File: src/rtl/riscv_pkg.sv
// riscv_pkg: shared RV32 constants, opcode encodings and fetch-state encoding
package riscv_pkg;
  localparam int          XLEN      = 32;
  localparam logic [31:0] NOP_INSTR = 32'h0000_0013;
  localparam logic [6:0]  OP_BRANCH = 7'b1100011;
  localparam logic [6:0]  OP_JALR   = 7'b1100111;
  localparam logic [6:0]  OP_JAL    = 7'b1101111;
  localparam logic [6:0]  OP_LOAD   = 7'b0000011;
  typedef enum logic [1:0] {IDLE, WAIT, HOLD, DROP} fetch_state_t;
endpackage

File: src/rtl/if_id_reg.sv
// if_id_reg: IF/ID pipeline register with write-enable, flush-to-bubble, async reset
// Ports: clk, rst; en (write), flush; d_valid/d_pc/d_instr in; q_valid/q_pc/q_instr out.
// A bubble (flush, or a write with nothing valid to deliver) clears valid and
// loads NOP_INSTR; the pc field is left as-is since it is meaningless for a bubble.
module if_id_reg #(
  parameter int          XLEN      = 32,
  parameter logic [31:0] NOP_INSTR = 32'h0000_0013
) (
  input  logic            clk,
  input  logic            rst,
  input  logic            en,
  input  logic            flush,
  input  logic            d_valid,
  input  logic [XLEN-1:0] d_pc,
  input  logic [31:0]     d_instr,
  output logic            q_valid,
  output logic [XLEN-1:0] q_pc,
  output logic [31:0]     q_instr
);
  always_ff @(posedge clk or posedge rst)
    if (rst) begin
      q_valid <= 1'b0;
      q_pc    <= '0;
      q_instr <= NOP_INSTR;
    end else if (flush || (en && !d_valid)) begin
      q_valid <= 1'b0;
      q_instr <= NOP_INSTR;
    end else if (en) begin
      q_valid <= 1'b1;
      q_pc    <= d_pc;
      q_instr <= d_instr;
    end
endmodule

File: src/rtl/if_stage.sv
// if_stage: instruction fetch - PC, single-outstanding imem handshake, hold buffer, IF/ID
// Ports: hazard controls (pc_write, if_id_write, if_id_flush), redirect_valid/redirect_pc,
// imem_req/imem_addr out, imem_rvalid/imem_rdata in, IF/ID outputs with decode slices,
// fetch_busy. Optional macro IF_MISALIGN_CHECK_EN adds if_misaligned and halts fetch
// after a misaligned redirect; without it redirect_pc[1:0] is forced to 00.
// imem_req/imem_addr are Mealy outputs so a response and the next request can share a
// cycle, giving one instruction per cycle with a latency-1 memory.
module if_stage #(
  parameter int            XLEN      = 32,
  parameter logic [XLEN-1:0] RESET_PC = '0,
  parameter logic [31:0]   NOP_INSTR = 32'h0000_0013
) (
  input  logic            clk,
  input  logic            rst,
  input  logic            pc_write,
  input  logic            if_id_write,
  input  logic            if_id_flush,
  input  logic            redirect_valid,
  input  logic [XLEN-1:0] redirect_pc,
  output logic            imem_req,
  output logic [XLEN-1:0] imem_addr,
  input  logic            imem_rvalid,
  input  logic [31:0]     imem_rdata,
  output logic            if_id_valid,
  output logic [XLEN-1:0] if_id_pc,
  output logic [XLEN-1:0] if_id_pc_plus4,
  output logic [31:0]     if_id_instr,
  output logic [6:0]      if_id_opcode,
  output logic [4:0]      if_id_rs1,
  output logic [4:0]      if_id_rs2,
`ifdef IF_MISALIGN_CHECK_EN
  output logic            if_misaligned,
`endif
  output logic            fetch_busy
);
  import riscv_pkg::*;
  fetch_state_t state, state_n;
  logic [XLEN-1:0] pc, pc_n, pc_plus4, rpc;
  logic [31:0] hold_instr;
  logic req, deliver, hold_ld, ok, mis;
`ifdef IF_MISALIGN_CHECK_EN
  assign rpc = redirect_pc;
  assign if_misaligned = mis;
  always_ff @(posedge clk or posedge rst)
    if (rst) mis <= 1'b0;
    else if (redirect_valid) mis <= |redirect_pc[1:0];
`else
  assign mis = 1'b0;
  assign rpc = redirect_pc & ~XLEN'(3);
`endif
  assign ok = if_id_write && !if_id_flush;
  assign pc_plus4 = pc + XLEN'(4);
  always_comb begin
    state_n = state;
    pc_n = pc;
    req = 1'b0;
    deliver = 1'b0;
    hold_ld = 1'b0;
    if (redirect_valid) begin
      pc_n = rpc;
      state_n = ((state == WAIT || state == DROP) && !imem_rvalid) ? DROP : IDLE;
    end else begin
      case (state)
        IDLE: begin
          req = pc_write && !mis;
          state_n = req ? WAIT : IDLE;
        end
        WAIT: begin
          deliver = imem_rvalid && ok;
          hold_ld = imem_rvalid && !ok;
          state_n = hold_ld ? HOLD : WAIT;
        end
        HOLD: deliver = ok;
        DROP: state_n = imem_rvalid ? IDLE : DROP;
        default: state_n = IDLE;
      endcase
      if (deliver) begin
        pc_n = pc_plus4;
        req = pc_write;
        state_n = pc_write ? WAIT : IDLE;
      end
    end
  end
  always_ff @(posedge clk or posedge rst)
    if (rst) begin
      state <= IDLE;
      pc <= RESET_PC;
      hold_instr <= NOP_INSTR;
    end else begin
      state <= state_n;
      pc <= pc_n;
      if (hold_ld) hold_instr <= imem_rdata;
    end
  assign imem_req = req && !rst;
  assign imem_addr = deliver ? pc_plus4 : pc;
  assign fetch_busy = state == WAIT || state == DROP;
  if_id_reg #(.XLEN(XLEN), .NOP_INSTR(NOP_INSTR)) u_if_id (
    .clk(clk),
    .rst(rst),
    .en(if_id_write),
    .flush(if_id_flush),
    .d_valid(deliver),
    .d_pc(pc),
    .d_instr(state == HOLD ? hold_instr : imem_rdata),
    .q_valid(if_id_valid),
    .q_pc(if_id_pc),
    .q_instr(if_id_instr)
  );
  assign if_id_pc_plus4 = if_id_pc + XLEN'(4);
  assign if_id_opcode = if_id_instr[6:0];
  assign if_id_rs1 = if_id_instr[19:15];
  assign if_id_rs2 = if_id_instr[24:20];
endmodule

File: config.mk
export PLATFORM = ihp-sg13g2
export DESIGN_NAME = if_stage
export DESIGN_NICKNAME = d
export VERILOG_FILES = /design/src/rtl/riscv_pkg.sv /design/src/rtl/if_id_reg.sv /design/src/rtl/if_stage.sv
export SDC_FILE = /design/constraint.sdc
export NUM_CORES = 1
export LEC_CHECK = 0
export BUFFER_PORTS_ARGS = -buffer_cell sg13g2_buf_2
export CAP_MARGIN = 20
export CORE_MARGIN = 24
export CORE_UTILIZATION = 58
export CTS_CLUSTER_DIAMETER = 80
export DETAILED_ROUTE_END_ITERATION = 8
export PLACE_DENSITY = 0.86
export SLEW_MARGIN = 10
export SYNTH_ARGS = -nofsm -noshare
export SYNTH_HDL_FRONTEND = slang
export SYNTH_SLANG_ARGS = --single-unit
File: constraint.sdc
create_clock -name clk -period 5.85 [get_ports clk]
set_input_delay 0.585 -clock clk [delete_from_list [all_inputs] [get_ports clk]]
set_output_delay 0.585 -clock clk [all_outputs]
set_load 0.01 [all_outputs]
Yosys cells after proc, flatten, opt, wreduce, memory -nomap -nowiden --
Index checks and enable logic that the tools add are counted.
Cells by class: muxes and demuxes 23, shifts and indexed selects 0, divide/modulo/power cells 0, equality and inequality tests 3, order comparisons 0, reduce and logical (&&, ||, !) cells 18, bitwise logic cells 1, add/sub/neg operators 2, multiply operators 0
Operators by type and width (number):
- two-way mux 32 bit | 6
- adder 32 x 3 -> 32 bit, second input constant | 2
- two-way mux 1 bit | 10
- two-way mux 2 bit | 5
- logical AND 1 bit | 6
- one-hot mux 2 bit (3 select lines) | 1
- logical NOT 1 bit | 5
- nonzero test 5 bit | 1
- == test 2 bit, second input constant | 2
- nonzero test 2 bit | 2
- == test 2 x 1 -> 1 bit, second input constant | 1
- logical NOT 2 bit | 1
- logical OR 1 bit | 2
- one-hot mux 1 bit (2 select lines) | 1
- AND reduction 2 bit | 1
- NOT 1 bit | 1
Storage, ports and cells: memory bits (writable) 0, bits in read-only memories 0, register bits after elaboration 131, bits in latches 0, memories 0, word-level logic and storage cells 53

Longest topological paths before layout --
Gate-level depths: netlist of run 1.
depth after elaboration 11, depth in mapped cells 9, mapped depth without buffers 5

Hierarchy --
A second synthesis of run 1 with hierarchy kept.
Unflattened totals: cells, all modules 736, area total of the unflattened synthesis 13230.6 µm²
Modules (own cells, without submodules):
- if_stage | cells an instance 516, times used 1, area an instance 8248.2 µm²
- if_id_reg | cells an instance 220, times used 1, area an instance 4982.3 µm²

Worst setup path after synthesis of run 1 --
Ideal clock, no wire load.
path type input port to output port, from in rst, to out imem_req, data arrival time 2.828 ns, setup slack 2.437 ns, path buffers 0, required time 5.265 ns, stages 2, cells stage by stage inv_1 and3_1
On the way: longest elaborated chain between the ends 2
RTL lines:
- start, declared | RTL line if_stage.sv:14 | input logic rst,
- logical NOT 1 bit (no line)
- logical AND 1 bit | RTL line if_stage.sv:94 | assign imem_req = req && !rst;
- end, declared | RTL line if_stage.sv:20 | output logic imem_req,
Every way passes these cells.

Worst setup path after layout of run 1 --
from in if_id_flush, to out imem_addr[5]
On the way: longest elaborated chain between the ends 7
RTL lines:
- start, declared | RTL line if_stage.sv:17 | input logic if_id_flush,
- logical NOT 1 bit * | RTL line if_stage.sv:51 | assign ok = if_id_write && !if_id_flush;
- logical AND 1 bit * | RTL line if_stage.sv:51
- logical AND 1 bit | RTL line if_stage.sv:69 | deliver = imem_rvalid && ok;
- one-hot mux 1 bit (2 select lines) * | RTL line if_stage.sv:63 | case (state)
- two-way mux 1 bit * (2 in a row) | RTL line if_stage.sv:59 | if (redirect_valid) begin
- two-way mux 32 bit * | RTL line if_stage.sv:95 | assign imem_addr = deliver ? pc_plus4 : pc;
- end, declared | RTL line if_stage.sv:21 | output logic [XLEN-1:0] imem_addr,
Every way passes the cells marked *; elsewhere a longest branch is shown, timed or not. The select of a mux whose other input is x is not followed.

==> PnR_summary.wiki, run 1 <==
{| class="wikitable"
! Metric !! Value
|-
| Remaining number of nets flagged by the antenna check after routing || 0
|-
| Leak pwr || between 400 and 500 nW
|-
| Layout overhead on the synthesized area || 24.5%
|-
| Number of hold violations in the final report || 0
|-
| Maximum number of pins on one net before global-route repair || 17
|-
| N_diodes || 0
|-
| TNS Setup || 0 ns
|-
| Top library cells by usage in the layout, fill and taps aside || buf_2, dfrbpq_1, mux2_1
|-
| Total of buffers placed on input and output ports || between 200 and 250
|-
| Synthesized-area fraction occupied by and/or/nand/nor cells || 14.1%
|-
| Clock power share || a little over a third
|-
| Drt first-iter violations || between 300 and 400
|-
| Worst-case register-to-register setup slack || 3.97 ns
|-
| Post-layout minimum cycle time || roughly 2.9 ns
|-
| Number of distinct standard cells referenced by the synthesized netlist || 31
|-
| Post-synthesis compound-gate area fraction || around 6.4%
|-
| Number of global-route vias before repair || 5868
|-
| Critical path capture point || imem_addr[5]
|-
| DRC errors left || 0
|-
| Worst IR Drop VDD || about 1.8 mV
|-
| Initial antenna violation count || 0
|-
| Slew headroom || 83.9%
|-
| CTS Buffer Depth || 3
|-
| Total clock buffers created by CTS || between 40 and 50
|-
| Routability cong. || 0.608
|-
| Total of endpoints with negative setup slack in the final report || 0
|-
| Actual transition at the worst max-transition pin || about 0.40 ns
|-
| Cell chain of the critical path || buf_2, nand2b_1, a21o_1, nor2_1, buf_1, buf_1, buf_1, and4_1, xor2_1, buf_2
|-
| Most frequent standard cell in the layout excluding fill and tap cells || buf_2
|-
| Number of well taps || 0
|-
| Standard cell with the maximum stage delay on the critical path || a21o_1
|-
| Total cell area at the placement stage || ~14000 sq um
|-
| Effective utilization at floorplan || 59.9%
|-
| Average size of a mapped cell || 18.4 sq um
|-
| Buffers inserted during post-CTS setup optimization || 0
|-
| Number of violations of the max-capacitance limit || 0
|-
| Net Sw Power || between 0.6 and 0.7 mW
|-
| Total number of H-tree levels || 5
|-
| Critical path peak fanout || 8
|-
| CTS hold repair buffers || 0
|-
| Launch instance of the worst register-to-register path || state[0]
|-
| Final non-filler cell area || 15800 sq um
|-
| Parity-gate share of the synthesized area counting xor and xnor cells || roughly a tenth
|-
| Horizontal extent of the die || between 150 and 200 um
|-
| Number of fill cells || roughly 860
|-
| Crit path required time || between 5 and 6 ns
|-
| Wirelength, routed || about 28000 um
|-
| Critical path buffer and inverter count || 5
|-
| Gr ovfl total || 0
|-
| Clock transition at the registers of the reported paths || approximately 0.030 ns
|-
| Number of gates resized after CTS || 0
|-
| Dominant combinational cell family by area after synthesis || simple AND/OR/NAND/NOR gates
|-
| Clock root cell || buf_8
|-
| Unrepaired setup endpoints after global routing || no
|-
| Yosys warns || 1
|-
| Endpoint arrival time on the critical path || 2.33 ns
|-
| Peak Freq || ~0.34 GHz
|-
| Crit. path cell count || 10
|-
| Int Power || roughly 2.5 mW
|-
| Final slew viol count || 0
|-
| Number of top-level design ports || around 220
|-
| Clock tree skew after final layout || 0.00732 ns
|-
| Crit path from || if_id_flush
|-
| Cell depth of the worst flop-to-flop path || 8
|-
| Core outline area || around 21000 sq um
|-
| Fraction of final layout cells sized beyond drive strength 1 || between 20% and 30%
|-
| Total of flip-flops plus latches after synthesis || roughly 130
|-
| Max-fanout violation count || 1
|-
| Part of the cycle the worst path needs || between 40% and 50%
|-
| Seq/Total Area, Yosys || between 40 and 50%
|-
| Failing checks || fanout limit
|-
| Ratio of total power to cell area || about 200 nW/um^2
|-
| Reg-to-Reg End || u_if_id.q_pc[2]
|-
| Maximum single-stage delay on the critical path || 0.26 ns
|-
| Crit start category || input port
|-
| Final Power || about 3.2 mW
|-
| Mux share of post-synthesis cell area || between 10% and 20%
|-
| Drt via density || ~6
|-
| Number of iterations in the first detailed-routing pass || 4
|-
| Kind of capture point of the worst setup path || output port
|-
| Register share of total power || approximately 49%
|-
| Critical Path Most Common Cell || buf_1
|-
| Total number of clock tree sinks || between 100 and 150
|-
| Cells after synthesis || 691
|-
| Path category of the worst min-delay check || reg2reg
|-
| Site row count || 38
|-
| Switch share || between 20% and 30%
|-
| Post-detail-place hpwl || about 22000 um
|-
| Floorplan die area || 38400 sq um
|-
| Clock latency on the worst-skew pair || around 0.36 ns
|-
| Gate power share || approximately 16%
|-
| Clock tree from TritonCTS || done
|-
| Worst setup path class || in2out
|-
| Combined global-route utilization of all metal layers || under 10%
|-
| Wire length of the first global-routing pass || around 43000 um
|-
| Routed length per placed instance || between 30 and 40 um
|-
| Outcome || finished, violations left
|-
| Number of nets in the layout || about 1000
|-
| Vias || between 5000 and 6000
|-
| Chip height || 196 um
|-
| Family with the most delay on the worst path || buffers and inverters
|-
| Post-synthesis cell area || ~13000 sq um
|}
-- power by group through the flow --
stage	Combinational (mW)	Sequential [mW]	Clock (mW)
global route	0.552	1.61	1.18
detailed placement	0.513	1.59	0
global placement	0.503	1.58	0
floorplan	0.298	1.57	0
CTS	0.515	1.58	1.14
finish	0.507	1.58	1.14
-- layer usage --
layer | track usage, % | wire length (um) | part of all wire (%) | vias up
Metal5 | 0 | 3 | 0.011 | -
Metal4 | 0 | 628 | 2.2 | 2
Metal3 | 16.2 | 13200 | 47 | 107
Metal2 | 23.4 | 14600 | 51 | 2584
Metal1 | - | - | - | 2924
-- synthesized netlist by cell type --
master	n	area (sq um)
mux2_1	86	1560
dfrbpq_1	127	6220
buf_1	54	392
xor2_1	31	450
tielo	1	7.26
buf_2	14	127
and2_1	7	63.5
nor4_1	3	32.7
o21ai_1	36	327
buf_8	10	236
nor4_2	10	218
inv_1	44	240
nor2b_1	4	36.3
or4_1	2	29.0
and3_1	8	102
a21o_1	2	25.4
nand4_1	18	196
xnor2_1	56	813
nand2b_2	1	14.5
a22oi_1	34	369
nor2_1	25	181
nand2_1	55	399
nor3_1	7	63.5
nand3_1	28	254
and4_1	10	145
nand3b_1	1	12.7
nand2b_1	2	18.1
a21oi_2	1	14.5
buf_4	4	58.1
a21oi_1	8	72.6
nor3_2	2	32.7
-- worst min path at each step --
stage / depth (start not counted) / to / from
6_report: 2 / u_if_id.q_pc[13] / pc[13]
3_3_place_gp: 2 / u_if_id.q_pc[13] / pc[13]
4_1_cts: 2 / u_if_id.q_pc[13] / pc[13]
2_1_floorplan: 2 / u_if_id.q_pc[13] / pc[13]
5_1_grt: 2 / u_if_id.q_pc[13] / pc[13]
3_5_place_dp: 2 / u_if_id.q_pc[13] / pc[13]
-- through the flow --
step	util (%)	std cells	hold slack (ns)	setup WS [ns]
after floorplan	-	696	0.263	2.44
after global placement	67.4	889	0.269	2.94
after detailed placement	67.4	889	0.270	2.93
after CTS	74.5	939	0.293	2.92
after global routing	74.5	939	0.317	2.69
final	74.5	939	0.294	2.94
-- flip-flops by register name, indices dropped and copies added (netlist names) --
name / flops
state: 2
u_if_id.q_pc: 30
pc: 30
u_if_id.q_valid: 1
hold_instr: 32
u_if_id.q_instr: 32
-- final cells by class --
| class | instances | area [sq um] | area share [%] |
|---|---|---|---|
| Sequential cell | 127 | 6220 | 39.3 |
| Multi-Input combinational cell | 437 | 5430 | 34.3 |
| Timing Repair Buffer | 275 | 2380 | 15.0 |
| Clock buffer | 49 | 1500 | 9.51 |
| Inverter | 44 | 240 | 1.51 |
| Tie cell | 6 | 43.5 | 0.275 |
| Clock inverter | 1 | 5.44 | 0.0344 |
-- logic make-up after synthesis --
logic type / count (synthesis)
simple gates: 183
flops: 127
buf+inv: 126
xor+xnor: 87
mux: 86
compound gates: 81
other cells: 1
-- tightest hold or removal path, cell delays in order, from the launching register on --
cell	delay [ns]
dfrbpq_1	0.18
nand2_1	0.05
o21ai_1	0.04
No activity file was read; power rests on OpenSTA's default activity.
==> run 2, diff against run 1 <==
--- a/config.mk
+++ b/config.mk
@@ -8,10 +8,10 @@
 export BUFFER_PORTS_ARGS = -buffer_cell sg13g2_buf_2
 export CAP_MARGIN = 20
 export CORE_MARGIN = 24
-export CORE_UTILIZATION = 58
+export CORE_UTILIZATION = 54
 export CTS_CLUSTER_DIAMETER = 80
 export DETAILED_ROUTE_END_ITERATION = 8
-export PLACE_DENSITY = 0.86
+export PLACE_DENSITY = 0.81
 export SLEW_MARGIN = 10
 export SYNTH_ARGS = -nofsm -noshare
 export SYNTH_HDL_FRONTEND = slang
==> constraint.sdc (replaced) <==
create_clock -name clk -period 2.75 [get_ports clk]
set_input_delay 0.275 -clock clk [delete_from_list [all_inputs] [get_ports clk]]
set_output_delay 0.275 -clock clk [all_outputs]
set_load 0.01 [all_outputs]
==> PnR_summary.wiki, run 2 (synthesis gave the netlist of run 1 again) <==
{| class="wikitable"
! Metric !! Value
|-
| Post-layout minimum cycle time || roughly 2.3 ns
|-
| Ratio of total power to cell area || 431 nW/um^2 (was 204 nW/um^2)
|-
| Top library cells by usage in the layout, fill and taps aside || buf_2, dfrbpq_1, mux2_1 (unchanged)
|-
| Clock latency on the worst-skew pair || 0.37 ns (was 0.36 ns)
|-
| Number of global-route vias before repair || 5711 (was 5868)
|-
| Final non-filler cell area || 15900 sq um (was 15800 sq um)
|-
| Total of endpoints with negative setup slack in the final report || 0 (unchanged)
|-
| Unrepaired setup endpoints after global routing || no (unchanged)
|-
| Number of nets in the layout || 1019 (was 1011)
|-
| Final slew viol count || 0 (unchanged)
|-
| Number of hold violations in the final report || 0 (unchanged)
|-
| Combined global-route utilization of all metal layers || 9.18% (was 9.70%)
|-
| Pre-CTS setup slack || 0.887 ns (was 2.93 ns)
|-
| Initial antenna violation count || 0 (unchanged)
|-
| Total of buffers placed on input and output ports || 210 (unchanged)
|-
| Crit path required time || 2.48 ns (was 5.27 ns)
|-
| Horizontal extent of the die || 201 um (was 196 um)
|-
| Total cell area at the placement stage || 14400 sq um (was 14300 sq um)
|-
| Core Util, Final || 70.4% (was 74.5%)
|-
| Total number of H-tree levels || 5 (unchanged)
|-
| N_diodes || 0 (unchanged)
|-
| Core outline area || 22600 sq um (was 21200 sq um)
|-
| CTS hold repair buffers || 0 (unchanged)
|-
| Number of violations of the max-capacitance limit || 0 (unchanged)
|-
| Drt via density || 5.89 (was 5.98)
|-
| Layout overhead on the synthesized area || 25.0% (was 24.5%)
|-
| Failing checks || fanout limit (unchanged)
|-
| Floorplan die area || 40600 sq um (was 38400 sq um)
|-
| Number of iterations in the first detailed-routing pass || 4 (unchanged)
|-
| Remaining number of nets flagged by the antenna check after routing || 0 (unchanged)
|-
| CTS Buffer Depth || 3 (unchanged)
|-
| Peak Freq || around 0.44 GHz
|-
| Path category of the worst min-delay check || in2reg (was reg2reg)
|-
| Wirelength, routed || 28300 um (was 28400 um)
|-
| Combined area of the multi-input logic cells || 5430 sq um (unchanged)
|-
| Routed length per placed instance || 29.9 um (was 30.3 um)
|-
| Slew headroom || 86.1% (was 83.9%)
|-
| Actual transition at the worst max-transition pin || 0.349 ns (was 0.403 ns)
|-
| Number of well taps || 0 (unchanged)
|-
| Effective utilization at floorplan || 56.3% (was 59.9%)
|-
| Gr ovfl total || 0 (unchanged)
|-
| Post-detail-place hpwl || 22000 um (was 21900 um)
|-
| Wire length of the first global-routing pass || 41600 um (was 43100 um)
|-
| Part of the cycle the worst path needs || between 80% and 90%
|-
| Chip height || 201 um (was 196 um)
|-
| Critical path peak fanout || 7 (was 8)
|-
| Clock tree from TritonCTS || done (unchanged)
|-
| DRC errors left || 0 (unchanged)
|-
| Kind of capture point of the worst setup path || output port (unchanged)
|-
| Number of gates resized after CTS || 0 (unchanged)
|-
| Number of fill cells || 991 (was 859)
|-
| Clock transition at the registers of the reported paths || 0.02 ns (was 0.03 ns)
|-
| Leak pwr || 550 nW (was 473 nW)
|-
| Drt first-iter violations || 368 (was 308)
|-
| Worst setup margin || 0.489 ns (was 2.94 ns)
|-
| Routability cong. || 0.585 (was 0.608)
|-
| Largest registers || hold_instr x32, u_if_id.q_instr x32 (unchanged)
|-
| Crit start category || register (was input port)
|-
| Vias || 5576 (was 5617)
|-
| Total clock buffers created by CTS || 49 (unchanged)
|-
| Site row count || 39 (was 38)
|-
| Clock tree skew after final layout || 0.00850 ns (was 0.00732 ns)
|-
| Max-fanout violation count || 1 (unchanged)
|-
| Clock root cell || buf_8 (unchanged)
|-
| Sequential cell area || 6220 sq um (unchanged)
|-
| Number of top-level design ports || 219 (unchanged)
|-
| Fraction of final layout cells sized beyond drive strength 1 || 29.0% (was 29.1%)
|-
| Worst setup path class || reg2out (was in2out)
|-
| Buffers inserted during post-CTS setup optimization || 0 (unchanged)
|-
| TNS Setup || 0 ns (unchanged)
|-
| Total number of clock tree sinks || 127 (unchanged)
|-
| Outcome || finished, violations left (unchanged)
|-
| Maximum number of pins on one net before global-route repair || 17 (unchanged)
|-
| Most frequent standard cell in the layout excluding fill and tap cells || buf_2 (unchanged)
|-
| Endpoint arrival time on the critical path || 1.99 ns (was 2.33 ns)
|-
| Worst IR Drop VDD || 21.9 mV (was 1.84 mV)
|}
-- run 2: cell count changes in the layout (fill, tap and decap cells not counted), sizes merged --
cell / previous run / this run
buf: 324 / 332
-- run 2: worst paths after layout --
kind                                     from             endpoint  slack (ns)  depth (start not counted)
max in group asynchronous                 rst               pc[22]        1.72                          6
worst max-delay path                    pc[4]        imem_addr[22]        0.49                          7
worst min register to register         pc[13]     u_if_id.q_pc[13]        0.29                          2
worst min-delay path            imem_rdata[4]        hold_instr[4]        0.06                          2
min in group asynchronous                 rst      u_if_id.q_pc[2]        0.19                          2
worst max register to register       state[0]  u_if_id.q_instr[28]        0.97                          8
-- run 2: worst max-delay path, stage by stage, from the launching register on --
cell      delay, ns
dfrbpq_1       0.26
nand4_1        0.13
buf_1          0.14
nor4_2         0.31
nand3_1        0.35
nor3_1         0.20
xor2_1         0.13
buf_2          0.10
-- run 2: area by class of cell --
| cell class | count | area share [%] |
|---|---|---|
| flip-flops and latches | 127 | 39.2 |
| multi-input cells | 437 | 34.2 |
| repair buffers | 283 | 15.3 |
| clock buffers | 49 | 9.47 |
| inverters | 44 | 1.52 |
| tie cells | 6 | 0.274 |
| clock inverters | 1 | 0.0343 |
-- run 2: through the flow --
| stage | std cells | power (mW) | hold WS (ns) |
|---|---|---|---|
| after floorplan | 696 | 3.96 | 0.263 |
| after global placement | 897 | 4.44 | 0.272 |
| after detailed placement | 897 | 4.47 | 0.282 |
| after CTS | 947 | 6.88 | 0.0435 |
| after global routing | 947 | 7.10 | 0.0454 |
| final | 947 | 6.85 | 0.0601 |
-- run 2: where the power goes --
| part | total, mW | internal, mW | switching, mW |
|---|---|---|---|
| registers | 3.37 | 3.09 | 0.283 |
| logic | 1.08 | 0.596 | 0.482 |
| clock network | 2.40 | 1.72 | 0.681 |
| total | 6.85 | 5.40 | 1.45 |
-- run 2: layer usage --
metal   global-route usage [%]  wire (um)  vias to the layer above  part of all wire [%]
Metal1                       -          -                     2941                     -
Metal4                       0        390                        0                   1.4
Metal2                    22.3      14800                     2544                    52
Metal3                    15.1      13200                       91                    47
Metal5                       0          0                        -                     0
==> run 3, diff against run 2 <==
--- a/config.mk
+++ b/config.mk
@@ -5,13 +5,14 @@
 export SDC_FILE = /design/constraint.sdc
 export NUM_CORES = 1
 export LEC_CHECK = 0
+export ABC_AREA = 1
 export BUFFER_PORTS_ARGS = -buffer_cell sg13g2_buf_2
 export CAP_MARGIN = 20
 export CORE_MARGIN = 24
-export CORE_UTILIZATION = 54
+export CORE_UTILIZATION = 53
 export CTS_CLUSTER_DIAMETER = 80
 export DETAILED_ROUTE_END_ITERATION = 8
-export PLACE_DENSITY = 0.81
+export PLACE_DENSITY = 0.8
 export SLEW_MARGIN = 10
 export SYNTH_ARGS = -nofsm -noshare
 export SYNTH_HDL_FRONTEND = slang
==> constraint.sdc (replaced) <==
create_clock -name clk -period 2.2 [get_ports clk]
set_input_delay 0.22 -clock clk [delete_from_list [all_inputs] [get_ports clk]]
set_output_delay 0.22 -clock clk [all_outputs]
set_load 0.01 [all_outputs]
==> PnR_summary.wiki, run 3 <==
{| class="wikitable"
! Metric !! Value
|-
| Clock transition at the registers of the reported paths || 0.02 ns (about the same)
|-
| Number of violations of the max-capacitance limit || 0 (unchanged)
|-
| Clock latency on the worst-skew pair || 0.37 ns (about the same)
|-
| Clock root cell || buf_8 (unchanged)
|-
| Cells after synthesis || 845 (was 691)
|-
| Unrepaired setup endpoints after global routing || yes (was no)
|-
| Path category of the worst min-delay check || in2reg (unchanged)
|-
| Gr ovfl total || 0 (unchanged)
|-
| Final slew viol count || 0 (unchanged)
|-
| Placed cells || 1115 (was 897)
|-
| Average size of a mapped cell || 14.3 sq um (was 18.4 sq um)
|-
| Total clock buffers created by CTS || 49 (unchanged)
|-
| Metal2 wire length || 18900 um (was 14800 um)
|-
| Standard cell with the maximum stage delay on the critical path || nand4_1 (was nand3_1)
|-
| Crit path required time || 1.98 ns (was 2.48 ns)
|-
| Endpoint arrival time on the critical path || 2.76 ns (was 1.99 ns)
|-
| Site row count || 39 (unchanged)
|-
| Post-detail-place hpwl || 23100 um (was 22000 um)
|-
| Post-synthesis cell area || 12100 sq um (was 12700 sq um)
|-
| Number of top-level design ports || 219 (unchanged)
|-
| Number of distinct standard cells referenced by the synthesized netlist || 25 (was 31)
|-
| Clock tree skew after final layout || 0.00886 ns (was 0.00850 ns)
|-
| Routability cong. || 0.568 (was 0.585)
|-
| Final Power || 9.00 mW (was 6.85 mW)
|-
| Max-fanout violation count || 1 (unchanged)
|-
| Largest registers || hold_instr x32, u_if_id.q_instr x32 (unchanged)
|-
| Total of flip-flops plus latches after synthesis || 127 (unchanged)
|-
| Commonest register cell after synthesis || dfrbpq_1 (unchanged)
|-
| Cell depth of the worst flop-to-flop path || 33 (was 8)
|-
| Worst setup margin || -0.782 ns (was 0.489 ns)
|-
| Layout overhead on the synthesized area || 41.1% (was 25.0%)
|-
| List of most frequent post-synthesis cells || nand2_1, dfrbpq_1, o21ai_1 (was dfrbpq_1, mux2_1, xnor2_1)
|-
| Vias || 7416 (was 5576)
|-
| Total number of H-tree levels || 5 (unchanged)
|-
| Seq/Total Area, Yosys || 51.5% (was 48.9%)
|-
| Proportion of netlist area held by the largest area contributor || 51.5% (was 48.9%)
|-
| Total of buffers placed on input and output ports || 210 (unchanged)
|-
| Combined global-route utilization of all metal layers || 11.7% (was 9.18%)
|-
| Fraction of final layout cells sized beyond drive strength 1 || 28.3% (was 29.0%)
|-
| Most frequent standard cell in the layout excluding fill and tap cells || buf_2 (unchanged)
|-
| Number of nets in the layout || 1344 (was 1019)
|-
| Failing checks || fanout limit, setup timing (was fanout limit)
|-
| Ratio of total power to cell area || 528 nW/um^2 (was 431 nW/um^2)
|-
| Outcome || finished, violations left (unchanged)
|-
| Maximum number of pins on one net before global-route repair || 17 (unchanged)
|-
| Number of global-route vias before repair || 7403 (was 5711)
|-
| Core Util, Final || 76.7% (was 70.4%)
|-
| Number of well taps || 0 (unchanged)
|-
| Remaining number of nets flagged by the antenna check after routing || 0 (unchanged)
|-
| Worst IR Drop VDD || 5.45 mV (was 21.9 mV)
|-
| Drt via density || 5.83 (was 5.89)
|-
| Drt first-iter violations || 593 (was 368)
|-
| Metal3 wire length || 14000 um (was 13200 um)
|-
| Effective utilization at floorplan || 54.4% (was 56.3%)
|-
| Yosys warns || 1 (unchanged)
|-
| Part of the cycle the worst path needs || 136%
|-
| Peak Freq || approximately 0.34 GHz
|-
| CTS Buffer Depth || 3 (unchanged)
|-
| Number of hold violations in the final report || 0 (unchanged)
|-
| Floorplan die area || 39600 sq um (was 40600 sq um)
|-
| Wire length on Metal4 || 2020 um (was 390 um)
|-
| Top-count cell post-synth || nand2_1 (was dfrbpq_1)
|-
| Post-synth top area cell || dfrbpq_1 (unchanged)
|-
| Chip height || 199 um (was 201 um)
|-
| Total of endpoints with negative setup slack in the final report || 44 (was 0)
|-
| Maximum single-stage delay on the critical path || 0.21 ns (was 0.35 ns)
|-
| Number of iterations in the first detailed-routing pass || 5 (was 4)
|-
| Leak pwr || 464 nW (was 550 nW)
|-
| Synth top area cells || dfrbpq_1, nand2_1, o21ai_1 (was dfrbpq_1, mux2_1, xnor2_1)
|-
| Number of fill cells || 950 (was 991)
|-
| DRC errors left || 0 (unchanged)
|-
| Core outline area || 22200 sq um (was 22600 sq um)
|-
| Horizontal extent of the die || 199 um (was 201 um)
|-
| Cell chain of the critical path || nand2_2, nor3_2, nand4_1, buf_2, nor3_2, nand4_1, buf_2, nor3_2, nand4_1, nor3_2, nand4_1, nor3_2, buf_2, nand3_1, nand2_1, nand3_1, nand2_1, buf_2 (was nand4_1, buf_1, nor4_2, nand3_1, nor3_1, xor2_1, buf_2)
|-
| Post-Layout Cell Count || 1272 (was 947)
|-
| Critical Path Most Common Cell || nor3_2
|-
| Worst Hold Margin || 0.0221 ns (was 0.0601 ns)
|-
| Wirelength, routed || 35000 um (was 28300 um)
|-
| Routed length per placed instance || 27.5 um (was 29.9 um)
|-
| N_diodes || 0 (unchanged)
|-
| Kind of capture point of the worst setup path || output port (unchanged)
|-
| Clock tree from TritonCTS || done (unchanged)
|-
| TNS Setup || -17.78 ns (was 0 ns)
|-
| Worst setup path class || reg2out (unchanged)
|-
| Wire length of the first global-routing pass || 53100 um (was 41600 um)
|-
| Post-layout minimum cycle time || 2.98 ns
|-
| Slew headroom || 83.8% (was 86.1%)
|-
| Initial antenna violation count || 0 (unchanged)
|-
| Topmost layer with routed signal wires || Metal5 (was Metal4)
|-
| Cell count of the worst hold path || 2 (unchanged)
|-
| Top library cells by usage in the layout, fill and taps aside || buf_2, buf_1, nand2_1 (was buf_2, dfrbpq_1, mux2_1)
|-
| Crit start category || register (unchanged)
|-
| Total number of clock tree sinks || 127 (unchanged)
|-
| Critical path peak fanout || 4 (was 7)
|-
| Actual transition at the worst max-transition pin || 0.407 ns (was 0.349 ns)
|}
[run 3: what timing repair did]
action	in CTS	in global routing
hold buffers	1	1
setup buffers	171	37
hold endpoints to repair	1	1
pin swaps	14	20
endpoints found under the setup margin	33	67
gates resized for setup	29	49
[run 3: worst paths after layout]
path                               start                to  slack [ns]
setup / recovery                   pc[2]     imem_addr[30]       -0.78
hold / removal             imem_rdata[4]     hold_instr[4]        0.02
setup reg to reg                   pc[2]            pc[11]       -0.52
hold reg to reg            hold_instr[9]     hold_instr[9]        0.29
max in group asynchronous            rst  u_if_id.q_pc[11]        1.49
min in group asynchronous            rst  u_if_id.q_pc[19]        0.14
[run 3: cell families after synthesis]
logic type / Yosys count / synth area share [%]
simple gates: 338 / 22.9
compound gates: 179 / 13.6
buf+inv: 175 / 8.92
flops: 127 / 51.5
xor+xnor: 24 / 2.88
mux: 1 / 0.150
other cells: 1 / 0.0601
[run 3: stage by stage]
step	worst slack (ns)	cell area (sq um)
2_1_floorplan	-0.201	12100
3_3_place_gp	-0.00195	14500
3_5_place_dp	-0.125	14500
4_1_cts	-0.470	17100
5_1_grt	-0.948	17000
6_report	-0.782	17000
[run 3: layout make-up]
class | instances | area, sq um | area share [%]
multi-input cells | 542 | 4890 | 28.7
clock buffers | 49 | 1500 | 8.82
repair buffers | 439 | 3760 | 22.1
clock inverters | 1 | 5.44 | 0.0319
flip-flops and latches | 127 | 6230 | 36.5
inverters | 108 | 611 | 3.59
tie cells | 6 | 43.5 | 0.255
[run 3: per-layer routing]
metal	track usage, %	vias up
Metal1	-	3651
Metal2	31.5	3425
Metal3	16.4	329
Metal4	0.879	11
Metal5	0	-
[run 3: critical path, delay by kind of cell (launching register included)]
family,cells,cell delay (ns)
buffers and inverters,4,0.47
DFF,1,0.19
and+or+nand+nor,14,1.75
[run 3: report_power, final]
part	switching, mW	internal [mW]
logic	0.968	0.777
clock network	0.891	2.15
registers	0.321	3.89
